[src/rtl/cic3_readout_pkg.sv]
// cic3_readout_pkg: shared row-readout defaults and the readout state type.
package cic3_readout_pkg;
   localparam int NUM_FILTERS = 12;
   localparam int DATA_W      = 25;
   localparam int CH_W        = 4;
   localparam int FRAME_W     = 16;
   typedef enum logic {IDLE, SEND} state_t;
endpackage

[src/rtl/cic3_prio_enc.sv]
// cic3_prio_enc: lowest-set-bit encoder with a "single bit remaining" flag.
//   mask     in  N  pending channel mask
//   idx      out W  index of the lowest set bit (0 when mask is empty)
//   one_left out 1  exactly one bit of mask is set
module cic3_prio_enc
   import cic3_readout_pkg::*;
#(
   parameter int N = cic3_readout_pkg::NUM_FILTERS,
   parameter int W = cic3_readout_pkg::CH_W
) (
   input  logic [N-1:0] mask,
   output logic [W-1:0] idx,
   output logic         one_left
);
   always_comb begin
      idx = '0;
      for (int i = N - 1; i >= 0; i--)
         if (mask[i]) idx = W'(i);
   end
   // Clearing the lowest set bit leaves zero only for a single-bit mask.
   assign one_left = (mask != '0) && ((mask & (mask - N'(1))) == '0);
endmodule

[src/rtl/cic3_row_readout.sv]
// cic3_row_readout: captures a CIC3 row's filter outputs and streams enabled channels.
//   clk, reset_n       clock and synchronous active-low reset
//   filt_data          NUM_FILTERS packed filter words, channel i at [i*DATA_W +: DATA_W]
//   sample_valid       new decimated sample set on filt_data
//   ch_enable          per-channel readout enable, latched at capture
//   rd_data/rd_chan    current word and its channel tag
//   rd_valid/rd_ready  output handshake
//   rd_last            current word is the last enabled channel of the frame
//   frame_cnt          number of accepted frames (wraps)
//   overrun            sticky flag for samples dropped while busy
//   overrun_clr        clears overrun (a simultaneous new overrun wins)
module cic3_row_readout
   import cic3_readout_pkg::*;
#(
   parameter int NUM_FILTERS = cic3_readout_pkg::NUM_FILTERS,
   parameter int DATA_W      = cic3_readout_pkg::DATA_W,
   parameter int CH_W        = cic3_readout_pkg::CH_W,
   parameter int FRAME_W     = cic3_readout_pkg::FRAME_W
) (
   input  logic                          clk,
   input  logic                          reset_n,
   input  logic [NUM_FILTERS*DATA_W-1:0] filt_data,
   input  logic                          sample_valid,
   input  logic [NUM_FILTERS-1:0]        ch_enable,
   output logic [DATA_W-1:0]             rd_data,
   output logic [CH_W-1:0]               rd_chan,
   output logic                          rd_valid,
   input  logic                          rd_ready,
   output logic                          rd_last,
   output logic [FRAME_W-1:0]            frame_cnt,
   output logic                          overrun,
   input  logic                          overrun_clr
);
   state_t                   state;
   logic [NUM_FILTERS-1:0]   mask;
   logic [DATA_W-1:0]        shadow [NUM_FILTERS];
   logic [CH_W-1:0]          idx;
   logic                     one_left;
   logic                     xfer;
   logic                     fin;
   logic                     cap;
   logic                     ovr_set;

   cic3_prio_enc #(.N(NUM_FILTERS), .W(CH_W)) u_enc (
      .mask     (mask),
      .idx      (idx),
      .one_left (one_left)
   );

   // Outputs decode only from registered state; rd_ready steers the next cycle.
   assign rd_valid = (state == SEND);
   assign rd_chan  = idx;
   assign rd_last  = one_left;
   assign rd_data  = rd_valid ? shadow[idx] : '0;
   assign xfer     = rd_valid && rd_ready;
   assign fin      = xfer && one_left;
   // A sample is taken when idle or exactly as the final word leaves.
   assign cap      = sample_valid && (ch_enable != '0) && (state == IDLE || fin);
   assign ovr_set  = sample_valid && (state == SEND) && !fin;

   always_ff @(posedge clk) begin
      if (!reset_n) begin
         state     <= IDLE;
         mask      <= '0;
         frame_cnt <= '0;
         overrun   <= 1'b0;
         for (int i = 0; i < NUM_FILTERS; i++) shadow[i] <= '0;
      end else begin
         if (cap) begin
            for (int i = 0; i < NUM_FILTERS; i++) shadow[i] <= filt_data[i*DATA_W +: DATA_W];
            mask      <= ch_enable;
            frame_cnt <= frame_cnt + FRAME_W'(1);
            state     <= SEND;
         end else if (xfer) begin
            mask <= mask & ~(NUM_FILTERS'(1) << idx);
            if (one_left) state <= IDLE;
         end
         overrun <= ovr_set | (overrun & ~overrun_clr);
      end
   end
endmodule
[config.mk]
export PLATFORM = ihp-sg13g2
export DESIGN_NAME = cic3_row_readout
export DESIGN_NICKNAME = d
export VERILOG_FILES = /design/src/rtl/cic3_readout_pkg.sv /design/src/rtl/cic3_prio_enc.sv /design/src/rtl/cic3_row_readout.sv
export SDC_FILE = /design/constraint.sdc
export NUM_CORES = 1
export LEC_CHECK = 0
export BUFFER_PORTS_ARGS = -buffer_cell sg13g2_buf_2
export CORE_MARGIN = 20
export CORE_UTILIZATION = 61
export DETAILED_ROUTE_END_ITERATION = 6
export PLACE_DENSITY = 0.89
export SYNTH_ARGS = -nofsm -noshare
export SYNTH_HDL_FRONTEND = slang
export SYNTH_SLANG_ARGS = --single-unit
[constraint.sdc]
create_clock -name clk -period 3.5 [get_ports clk]
set_input_delay 0.525 -clock clk [delete_from_list [all_inputs] [get_ports clk]]
set_output_delay 0.525 -clock clk [all_outputs]
set_load 0.005 [all_outputs]
==> impl_metrics.yaml, run 1 <==
global_routing:
  antenna_found_initial: 0
  grt_pass1_wl_mm: 118
  grt_max_degree: 9
  grt.overflow.total: 0
  grt.total_usage_pct: 14.4
  grt_pass1_vias: 15400
timing:
  worst_clock_skew_ps: 9.36
  timing.slew.headroom_pct: 74.9
  period_share_pct: 89.0
  period_minus_slack_ps: 3110
  rsz0062_at_grt: "no"
  timing.fmax_mhz: 321
  tns_ps: 0
  setup_viol: 0
  worstMarginPinSlew_ps: 631
  slew_violations: 0
  finalHoldViolCount: 0
  fin_ws_ps: 387
  drv_fanout: 0
clock_tree:
  clkLatencyLatePin_ps: 320
  cts_root_buf: "buf_8"
  cts_setup_buffers: 0
  htree_num_levels: 3
  hold_buffers: 0
  cts.clk_slew.worst_paths_ps: 30
  cts_buffers: 51
  clk_path_buf_depth: 3
  clock-sinks: 330
  post_cts_resized: 0
  cts_tree: "done"
critical_path:
  critPathKind: "flop to primary output"
  crit_path_start: "mask[10]$_SDFFE_PN0P_"
  worstPathArrival_ps: 2590
  timing.rr.start: "mask[0]$_SDFFE_PN0P_"
  setup.worst_path.start_class: "flop"
  crit_fanout: 8
  cp-end-kind: "primary output"
  crit_required_ps: 2970
power_and_ir_drop:
  power.density_nw_per_um2: 277
  intPower_mw: 8.58
  ir_worst_vdd_uv: 12600
  p_sw_mw: 2.21
  power_frac_clock_pct: 30.9
  swShare_pct: 20.5
  p_leak_nw: 1020
  power_frac_comb_pct: 16.7
  p_total_mw: 10.8
  seq_power_share_pct: 52.3
drt:
  finalWirelength_mm: 80.6
  vias_per_cell: 6.05
  drc: 0
  routedWlPerCell_microns: 32.1
  final_antenna_net_count: 0
  via_count: 15200
  drtPass1Iterations: 4
  drtIter0Drc: 1082
cells_and_area:
  seq_area_sq_um: 16200
  fillers: 1969
  area_growth_syn_to_layout_pct: 23.3
  final_util_pct: 76.9
  layout_commonest_cell: "nand2_1"
  fin_nets: 2820
  multi_input_area_sq_um: 13200
  insertedDiodeCount: 0
  instances_no_fill: 2508
  drive_gt1_share_pct: 25.4
  layout_common_cells: "571 x nand2_1, 370 x buf_2, 330 x dfrbpq_1, 330 x tiehi, 228 x a21oi_1"
yosys:
  synth_seq_cells: 330
  yosysTopAreaCellShare_pct: 51.1
  syn-instance-count: 1714
  synth_area_sq_um: 31600
  ys_types: 37
  ys.warnings.count: 5
  ys.flop_type: "dfrbpq_1"
  yosysTopAreaCell: "dfrbpq_1"
  avgSynthCellArea_sq_um: 18.5
  synth.area.top_cells: "dfrbpq_1 51%, nand2_1 13%, mux4_1 9.0%, a21oi_1 6.5%, a21oi_2 4.6%"
  ys_seq_area_share_pct: 51.1
die:
  num_rows: 59
  start_util_pct: 62.3
  fp.dieArea_sq_um: 71700
  core_sq_um: 50700
  fp.dieH_microns: 268
  die_width_microns: 268
  io_pins: 365
  nWellTaps: 0
job:
  cap_violations: 0
placed_design:
  place_ws_ps: 737
  port_buffers: 364
  hpwl_mm: 64.2
  place.gp.congestion: 0.580
  place_inst: 2450
worst_hold_path:
  hp-class: "flop to flop"
  min_from: "shadow[6][5]$_SDFFCE_PN0P_"
outcome:
  run_status: "completed"
==> final timing paths <==
kind / endpoint / slack, ps / depth (start not counted)
max: rd_data[20] / 390 / 10
min: shadow[6][5]$_SDFFCE_PN0P_ / 300 / 2
max reg2reg: shadow[0][6]$_SDFFCE_PN0P_ / 920 / 11
min reg2reg: shadow[6][5]$_SDFFCE_PN0P_ / 300 / 2
==> critical path, stage by stage, from the launching register on <==
cell,delay (ps)
dfrbpq_1,220
nand2b_1,110
a221oi_1,180
nor4_1,80
nor3_1,510
buf_1,340
buf_1,280
mux4_1,230
a22oi_1,140
nand2_1,90
buf_2,100
==> final cells by class <==
cell class	instances	share of cell area, %
sequential	330	41.5
multi-input combinational	1224	33.8
timing repair buffer	558	12.3
clock buffer	58	6.24
tie	330	6.14
inverter	8	0.112
==> synth_stat cells (2+ instances only) <==
library cell  number
a21o_1             2
a21oi_1          228
a21oi_2          100
a22oi_1           27
and2_1             7
and4_1             3
buf_1             71
buf_16            12
buf_2              7
buf_4             36
buf_8             25
dfrbpq_1         330
inv_1              8
mux2_1             3
mux4_1            75
nand2_1          571
nand2_2          100
nand2b_1           5
nand3_1           18
nand3b_1           6
nand4_1            4
nor2_1            15
nor2b_1            2
nor3_1             4
nor4_1             5
o21ai_1           27
or2_1              4
or3_1             10
==> metal layers <==
layer | wire length [microns] | vias up | GRT usage (%)
Metal5 | 2 | - | 0
Metal4 | 6780 | 2 | 2.66
Metal3 | 33100 | 708 | 20.9
Metal2 | 40600 | 7027 | 35.8
Metal1 | - | 7425 | -
==> stage by stage <==
| stage | hold WS [ps] | cell area, sq um |
|---|---|---|
| 2_1_floorplan | 277 | 34000 |
| 3_3_place_gp | 286 | 36600 |
| 3_5_place_dp | 290 | 36600 |
| 4_1_cts | 301 | 39000 |
| 5_1_grt | 313 | 39000 |
| 6_report | 299 | 39000 |
==> power groups by stage <==
stage	combinational, mW	clock [mW]	sequential (mW)
2_1_floorplan	1.42	0	5.61
3_3_place_gp	1.69	0	5.66
3_5_place_dp	1.75	0	5.68
4_1_cts	1.78	3.33	5.64
5_1_grt	1.93	3.45	5.66
6_report	1.80	3.34	5.65
==> state kept, by name, summed over array words and instances, names as in the netlist <==
register and count:
shadow 300, frame_cnt 16, rd_valid 1, overrun 1
mask 12
==> cell families (layout without fill, tap and decap cells) <==
kind of cell | after synthesis | count (layout) | synth area share [%]
buffers and inverters | 159 | 624 | 7.21
multiplexers | 79 | 79 | 9.27
flip-flops | 330 | 330 | 51.1
XOR/XNOR | 2 | 2 | 0.0918
other | 1 | 330 | 0.0229
AND/OR/NAND/NOR | 757 | 757 | 19.3
AO/OA/AOI/OAI | 386 | 386 | 13.0
(Power assumes the default switching activity.)
==> run 2, diff against run 1 <==
--- a/config.mk
+++ b/config.mk
@@ -10,2 +10,3 @@
 export CORE_UTILIZATION = 61
+export CTS_CLUSTER_DIAMETER = 150
 export DETAILED_ROUTE_END_ITERATION = 6
==> constraint.sdc (replaced) <==
create_clock -name clk -period 3.5 [get_ports clk]
set_input_delay 0.7 -clock clk [delete_from_list [all_inputs] [get_ports clk]]
set_output_delay 0.7 -clock clk [all_outputs]
set_load 0.005 [all_outputs]
==> run 2 against run 1 <==
  * Utilization increased by 0.36 points
  * Global-route usage rose by 0.44 points
  * Flip-flop and latch count did not move
  * Wire length increased by 3.0%
  * Register-to-register slack worse by 20 ps
  * Combinational power rose by 2%
  * Worst setup slack lost 230 ps
  * First-iteration DRC count rose by 10%
  * Clock power hardly changed
  * Clock skew rose by 7.8 ps
  * Largest power group unchanged
==> impl_metrics.yaml, run 2 (synthesis results as in run 1) <==
timing:
  setup_viol: 0
  timing.slew.headroom_pct: 71.5
  finalHoldViolCount: 0
  slew_violations: 0
  drv_fanout: 0
  worst_clock_skew_ps: 17.2
  rsz0062_at_grt: "no"
  period_share_pct: 95.5
  tns_ps: 0
  timing.fmax_mhz: 299
  worstMarginPinSlew_ps: 716
  fin_ws_ps: 159
  period_minus_slack_ps: 3340
critical_path:
  slowest_delay_ps: 310
  cp-end-kind: "primary output"
  crit_path_start: "mask[9]$_SDFFE_PN0P_"
  critPathKind: "flop to primary output"
  r2r_end: "shadow[1][14]$_SDFFCE_PN0P_"
  timing.rr.start: "mask[0]$_SDFFE_PN0P_"
  setup.worst_path.start_class: "flop"
  crit_fanout: 8
  crit_path_cell_trace: "nor2_1, a221oi_1, nor4_1, nor3_2, buf_8, buf_1, buf_1, buf_1, mux4_1, a22oi_1, nand2_1, buf_2"
  r2r_setup_slack_ps: 900
  crit_path_top_delay_cell: "nor3_2"
  reg2reg_depth: 12
  worstPathArrival_ps: 2640
  cp-endpoint: "rd_data[15]"
  crit_required_ps: 2800
  cp_common_cell: "buf_1"
global_routing:
  grt.overflow.total: 0
  grt_pass1_vias: 15700
  grt.total_usage_pct: 14.8
  antenna_found_initial: 0
  grt_max_degree: 9
  grt_pass1_wl_mm: 121
placed_design:
  place_ws_ps: 288
  place.gp.congestion: 0.578
  port_buffers: 364
  place_inst: 2469
  hpwl_mm: 65.9
cells_and_area:
  regMostFlops: "shadow"
  largestRegisters: "shadow (300), frame_cnt (16), mask (12)"
  seq_area_sq_um: 16200
  layout_commonest_cell: "nand2_1"
  fin_nets: 2839
  multi_input_area_sq_um: 13200
  largest_reg_flops: 300
  layout_common_cells: "571 x nand2_1, 369 x buf_2, 330 x dfrbpq_1, 330 x tiehi, 228 x a21oi_1"
  drive_gt1_share_pct: 25.3
  fillers: 1949
  area_growth_syn_to_layout_pct: 23.9
  insertedDiodeCount: 0
  instances_no_fill: 2527
clock_tree:
  cts_root_buf: "buf_8"
  clkLatencyLatePin_ps: 330
  clock-sinks: 330
  clk_path_buf_depth: 3
  cts_setup_buffers: 0
  cts.clk_slew.worst_paths_ps: 30
  htree_num_levels: 3
  cts_buffers: 51
  cts_tree: "done"
die:
  start_util_pct: 62.3
  fp.dieH_microns: 268
  core_sq_um: 50700
  nWellTaps: 0
  num_rows: 59
  fp.dieArea_sq_um: 71700
  io_pins: 365
  die_width_microns: 268
power_and_ir_drop:
  seq_power_share_pct: 52.2
  power_frac_clock_pct: 30.9
  intPower_mw: 8.60
  power_frac_comb_pct: 16.9
  ir_worst_vdd_uv: 6790
  p_sw_mw: 2.25
  power.density_nw_per_um2: 277
  swShare_pct: 20.7
  p_leak_nw: 1020
drt:
  finalWirelength_mm: 83.0
  drc: 0
  vias_per_cell: 6.13
  routedWlPerCell_microns: 32.8
  drtIter0Drc: 1194
  via_count: 15500
  drtPass1Iterations: 5
  final_antenna_net_count: 0
worst_hold_path:
  hp-class: "flop to flop"
outcome:
  run_status: "completed"
job:
  cap_violations: 0
run 2: changes by cell type in the layout (fill, tap and decap cells not counted), sizes merged:
cell | previous run | this run
buf | 616 | 635
run 2: power by group through the flow:
stage | Combinational [mW] | Clock, mW | Sequential, mW
finish | 1.84 | 3.35 | 5.66
global route | 1.95 | 3.46 | 5.67
CTS | 1.80 | 3.34 | 5.65
detailed placement | 1.77 | 0 | 5.69
global placement | 1.70 | 0 | 5.67
floorplan | 1.42 | 0 | 5.61
run 2: final cells by class:
| type | count | share of cell area (%) |
|---|---|---|
| Multi-Input combinational cell | 1224 | 33.6 |
| Inverter | 8 | 0.111 |
| Clock buffer | 58 | 6.21 |
| Timing Repair Buffer | 577 | 12.7 |
| Sequential cell | 330 | 41.3 |
| Tie cell | 330 | 6.11 |
run 2: layer usage:
layer   GRT usage [%]  vias to the layer above  wire (microns)
Metal5              0                        -              47
Metal4           2.94                       15            7870
Metal3           21.8                      791           34300
Metal2           36.3                     7231           40800
Metal1              -                     7462               -
run 2: stage by stage:
stage          util (%)  hold slack (ps)  total power, mW  area, sq um
3_5_place_dp       72.4              290             7.45        36700
6_report           77.2              296             10.8        39200
4_1_cts            77.2              297             10.8        39200
2_1_floorplan         -              277             7.03        34000
3_3_place_gp       72.4              285             7.38        36700
5_1_grt            77.2              312             11.1        39200
run 2: worst min path at each step:
stage                                            start                           end  slack [ps]  cells after the start
after floorplan           shadow[11][17]$_SDFFCE_PN0P_  shadow[11][17]$_SDFFCE_PN0P_         280                      2
after global placement      shadow[4][1]$_SDFFCE_PN0P_    shadow[4][1]$_SDFFCE_PN0P_         290                      2
after detailed placement    shadow[5][0]$_SDFFCE_PN0P_    shadow[5][0]$_SDFFCE_PN0P_         290                      2
after CTS                   shadow[5][0]$_SDFFCE_PN0P_    shadow[5][0]$_SDFFCE_PN0P_         300                      2
after global routing       shadow[9][14]$_SDFFCE_PN0P_   shadow[9][14]$_SDFFCE_PN0P_         310                      2
final                       shadow[5][0]$_SDFFCE_PN0P_    shadow[5][0]$_SDFFCE_PN0P_         300                      2
run 2: worst max-delay path, delay by kind of cell (launching register included):
kind	cells	cell delay, ps
buf+inv	5	930
simple gates	4	600
compound gates	2	310
flops	1	250
mux	1	230
run 2: timing repair:
action / in CTS / in global routing
hold buffers: 0 / 0
endpoints found under the setup margin: 3 / 0
gates resized for setup: 1 / 0
==> run 3, diff against run 2 <==
Settings changed: CORE_UTILIZATION 61 to 62, CTS_BUF_LIST set to sg13g2_buf_8, HOLD_SLACK_MARGIN set to 0.1, PLACE_DENSITY 0.89 to 0.9.
==> run 3 against run 2 <==
  * Global-route usage shrank 0.49 points
  * Sequential power is essentially flat
  * Cell count is 0.32% lower
  * Worst hold slack gained 6.1 ps
  * Clock skew fell by 7.0 ps
  * Utilization is 1.8 points lower
  * Critical path type unchanged
  * Largest cell class unchanged
==> impl_metrics.yaml, run 3 (synthesis results as in run 1) <==
critical_path:
  crit_path_top_delay_cell: "dfrbpq_1"
  cp-end-kind: "primary output"
  slowest_delay_ps: 270
  crit_required_ps: 2800
  cp_common_cell: "buf_1"
  critPathKind: "flop to primary output"
  crit_fanout: 8
  worstPathArrival_ps: 2410
  setup.worst_path.start_class: "flop"
  crit_path_cell_trace: "nor2_1, a221oi_1, nor4_1, nor3_1, buf_1, buf_1, buf_1, mux4_1, a22oi_1, nand2_1, buf_2"
die:
  die_width_microns: 266
  fp.dieH_microns: 266
  start_util_pct: 62.9
  num_rows: 59
  io_pins: 365
  fp.dieArea_sq_um: 70700
  nWellTaps: 0
  core_sq_um: 50300
global_routing:
  grt.total_usage_pct: 14.3
  grt_pass1_vias: 15300
  grt_max_degree: 9
  antenna_found_initial: 0
  grt_pass1_wl_mm: 115
  grt.overflow.total: 0
cells_and_area:
  layout_commonest_cell: "nand2_1"
  fin_nets: 2831
  largestRegisters: "shadow (300), frame_cnt (16), mask (12)"
  area_growth_syn_to_layout_pct: 20.0
  drive_gt1_share_pct: 25.2
  regMostFlops: "shadow"
  largest_reg_flops: 300
  layout_common_cells: "571 x nand2_1, 374 x buf_2, 330 x dfrbpq_1, 330 x tiehi, 228 x a21oi_1"
  insertedDiodeCount: 0
job:
  cap_violations: 0
power_and_ir_drop:
  power.density_nw_per_um2: 252
  ir_worst_vdd_uv: 4860
  p_leak_nw: 1030
drt:
  via_count: 15300
  finalWirelength_mm: 78.9
  final_antenna_net_count: 0
  metal2Wirelength_mm: 38.3
  metal4WireLength_mm: 6.52
  metal3WireLength_mm: 34.0
  drc: 0
  drtIter0Drc: 1217
  vias_per_cell: 6.08
  drtPass1Iterations: 5
  routedWlPerCell_microns: 31.3
timing:
  setup_viol: 0
  drv_fanout: 0
  timing.slew.headroom_pct: 80.1
  worstMarginPinSlew_ps: 498
  period_minus_slack_ps: 3110
  slew_violations: 0
  tns_ps: 0
  worst_clock_skew_ps: 10.2
  finalHoldViolCount: 0
  period_share_pct: 88.9
  whs_ps: 302
  timing.fmax_mhz: 321
  rsz0062_at_grt: "no"
outcome:
  run_status: "completed"
worst_hold_path:
  hp-class: "flop to flop"
clock_tree:
  hold_buffers: 0
  clk_path_buf_depth: 3
  cts_tree: "done"
  cts_buffers: 51
  cts_root_buf: "buf_8"
  post_cts_resized: 0
  htree_num_levels: 3
  clkLatencyLatePin_ps: 290
  cts_setup_buffers: 0
  clock-sinks: 330
  cts.clk_slew.worst_paths_ps: 30
placed_design:
  port_buffers: 364
  hpwl_mm: 65.6
  place.gp.congestion: 0.584
-- run 3: changes by cell type in the layout (fill, tap and decap cells not counted), sizes merged --
cell	delta
inv	+1
buf	-9
-- run 3: path summary, 6_finish.rpt --
path	slack, ps	depth (start not counted)	from	endpoint
worst max-delay path	390	11	mask[9]$_SDFFE_PN0P_	rd_data[9]
worst min-delay path	300	2	shadow[9][23]$_SDFFCE_PN0P_	shadow[9][23]$_SDFFCE_PN0P_
worst max register to register	1020	11	mask[0]$_SDFFE_PN0P_	shadow[11][7]$_SDFFCE_PN0P_
worst min register to register	300	2	shadow[9][23]$_SDFFCE_PN0P_	shadow[9][23]$_SDFFCE_PN0P_
-- run 3: area by class of cell --
| class | instances | area (sq um) |
|---|---|---|
| clock inverters | 1 | 18.1 |
| repair buffers | 569 | 4820 |
| multi-input cells | 1224 | 13200 |
| fillers | 2009 | 12400 |
| inverters | 8 | 43.5 |
| flip-flops and latches | 330 | 16200 |
| clock buffers | 57 | 1340 |
| tie cells | 330 | 2400 |
-- run 3: critical path: cells and delay by family (launching register included) --
kind / cells / cell delay (ps)
buffers and inverters: 4 / 800
AND/OR/NAND/NOR: 4 / 500
AO/OA/AOI/OAI: 2 / 310
flip-flops: 1 / 270
multiplexers: 1 / 250
-- run 3: metal layers --
metal	share of wire (%)	track usage (%)
Metal2	49	35.6
Metal3	43	21.7
Metal4	8.3	1.46
Metal5	0.019	0
-- run 3: through the flow --
step           instances  setup slack (ps)  instance area (sq um)  utilization, %  power (mW)
3_3_place_gp        2461               786                  36600            72.7        7.35
3_5_place_dp        2461               731                  36600            72.7        7.42
4_1_cts             2519               363                  38000            75.4        9.53
6_report            2519               387                  38000            75.4        9.58
5_1_grt             2519               198                  38000            75.4        9.84
2_1_floorplan       2043              1260                  34000               -        7.03
-- run 3: report_power, final --
part           switching (mW)  internal (mW)
clock                   0.960           1.20
sequential              0.140           5.50
combinational           0.926          0.855
total                    2.03           7.56
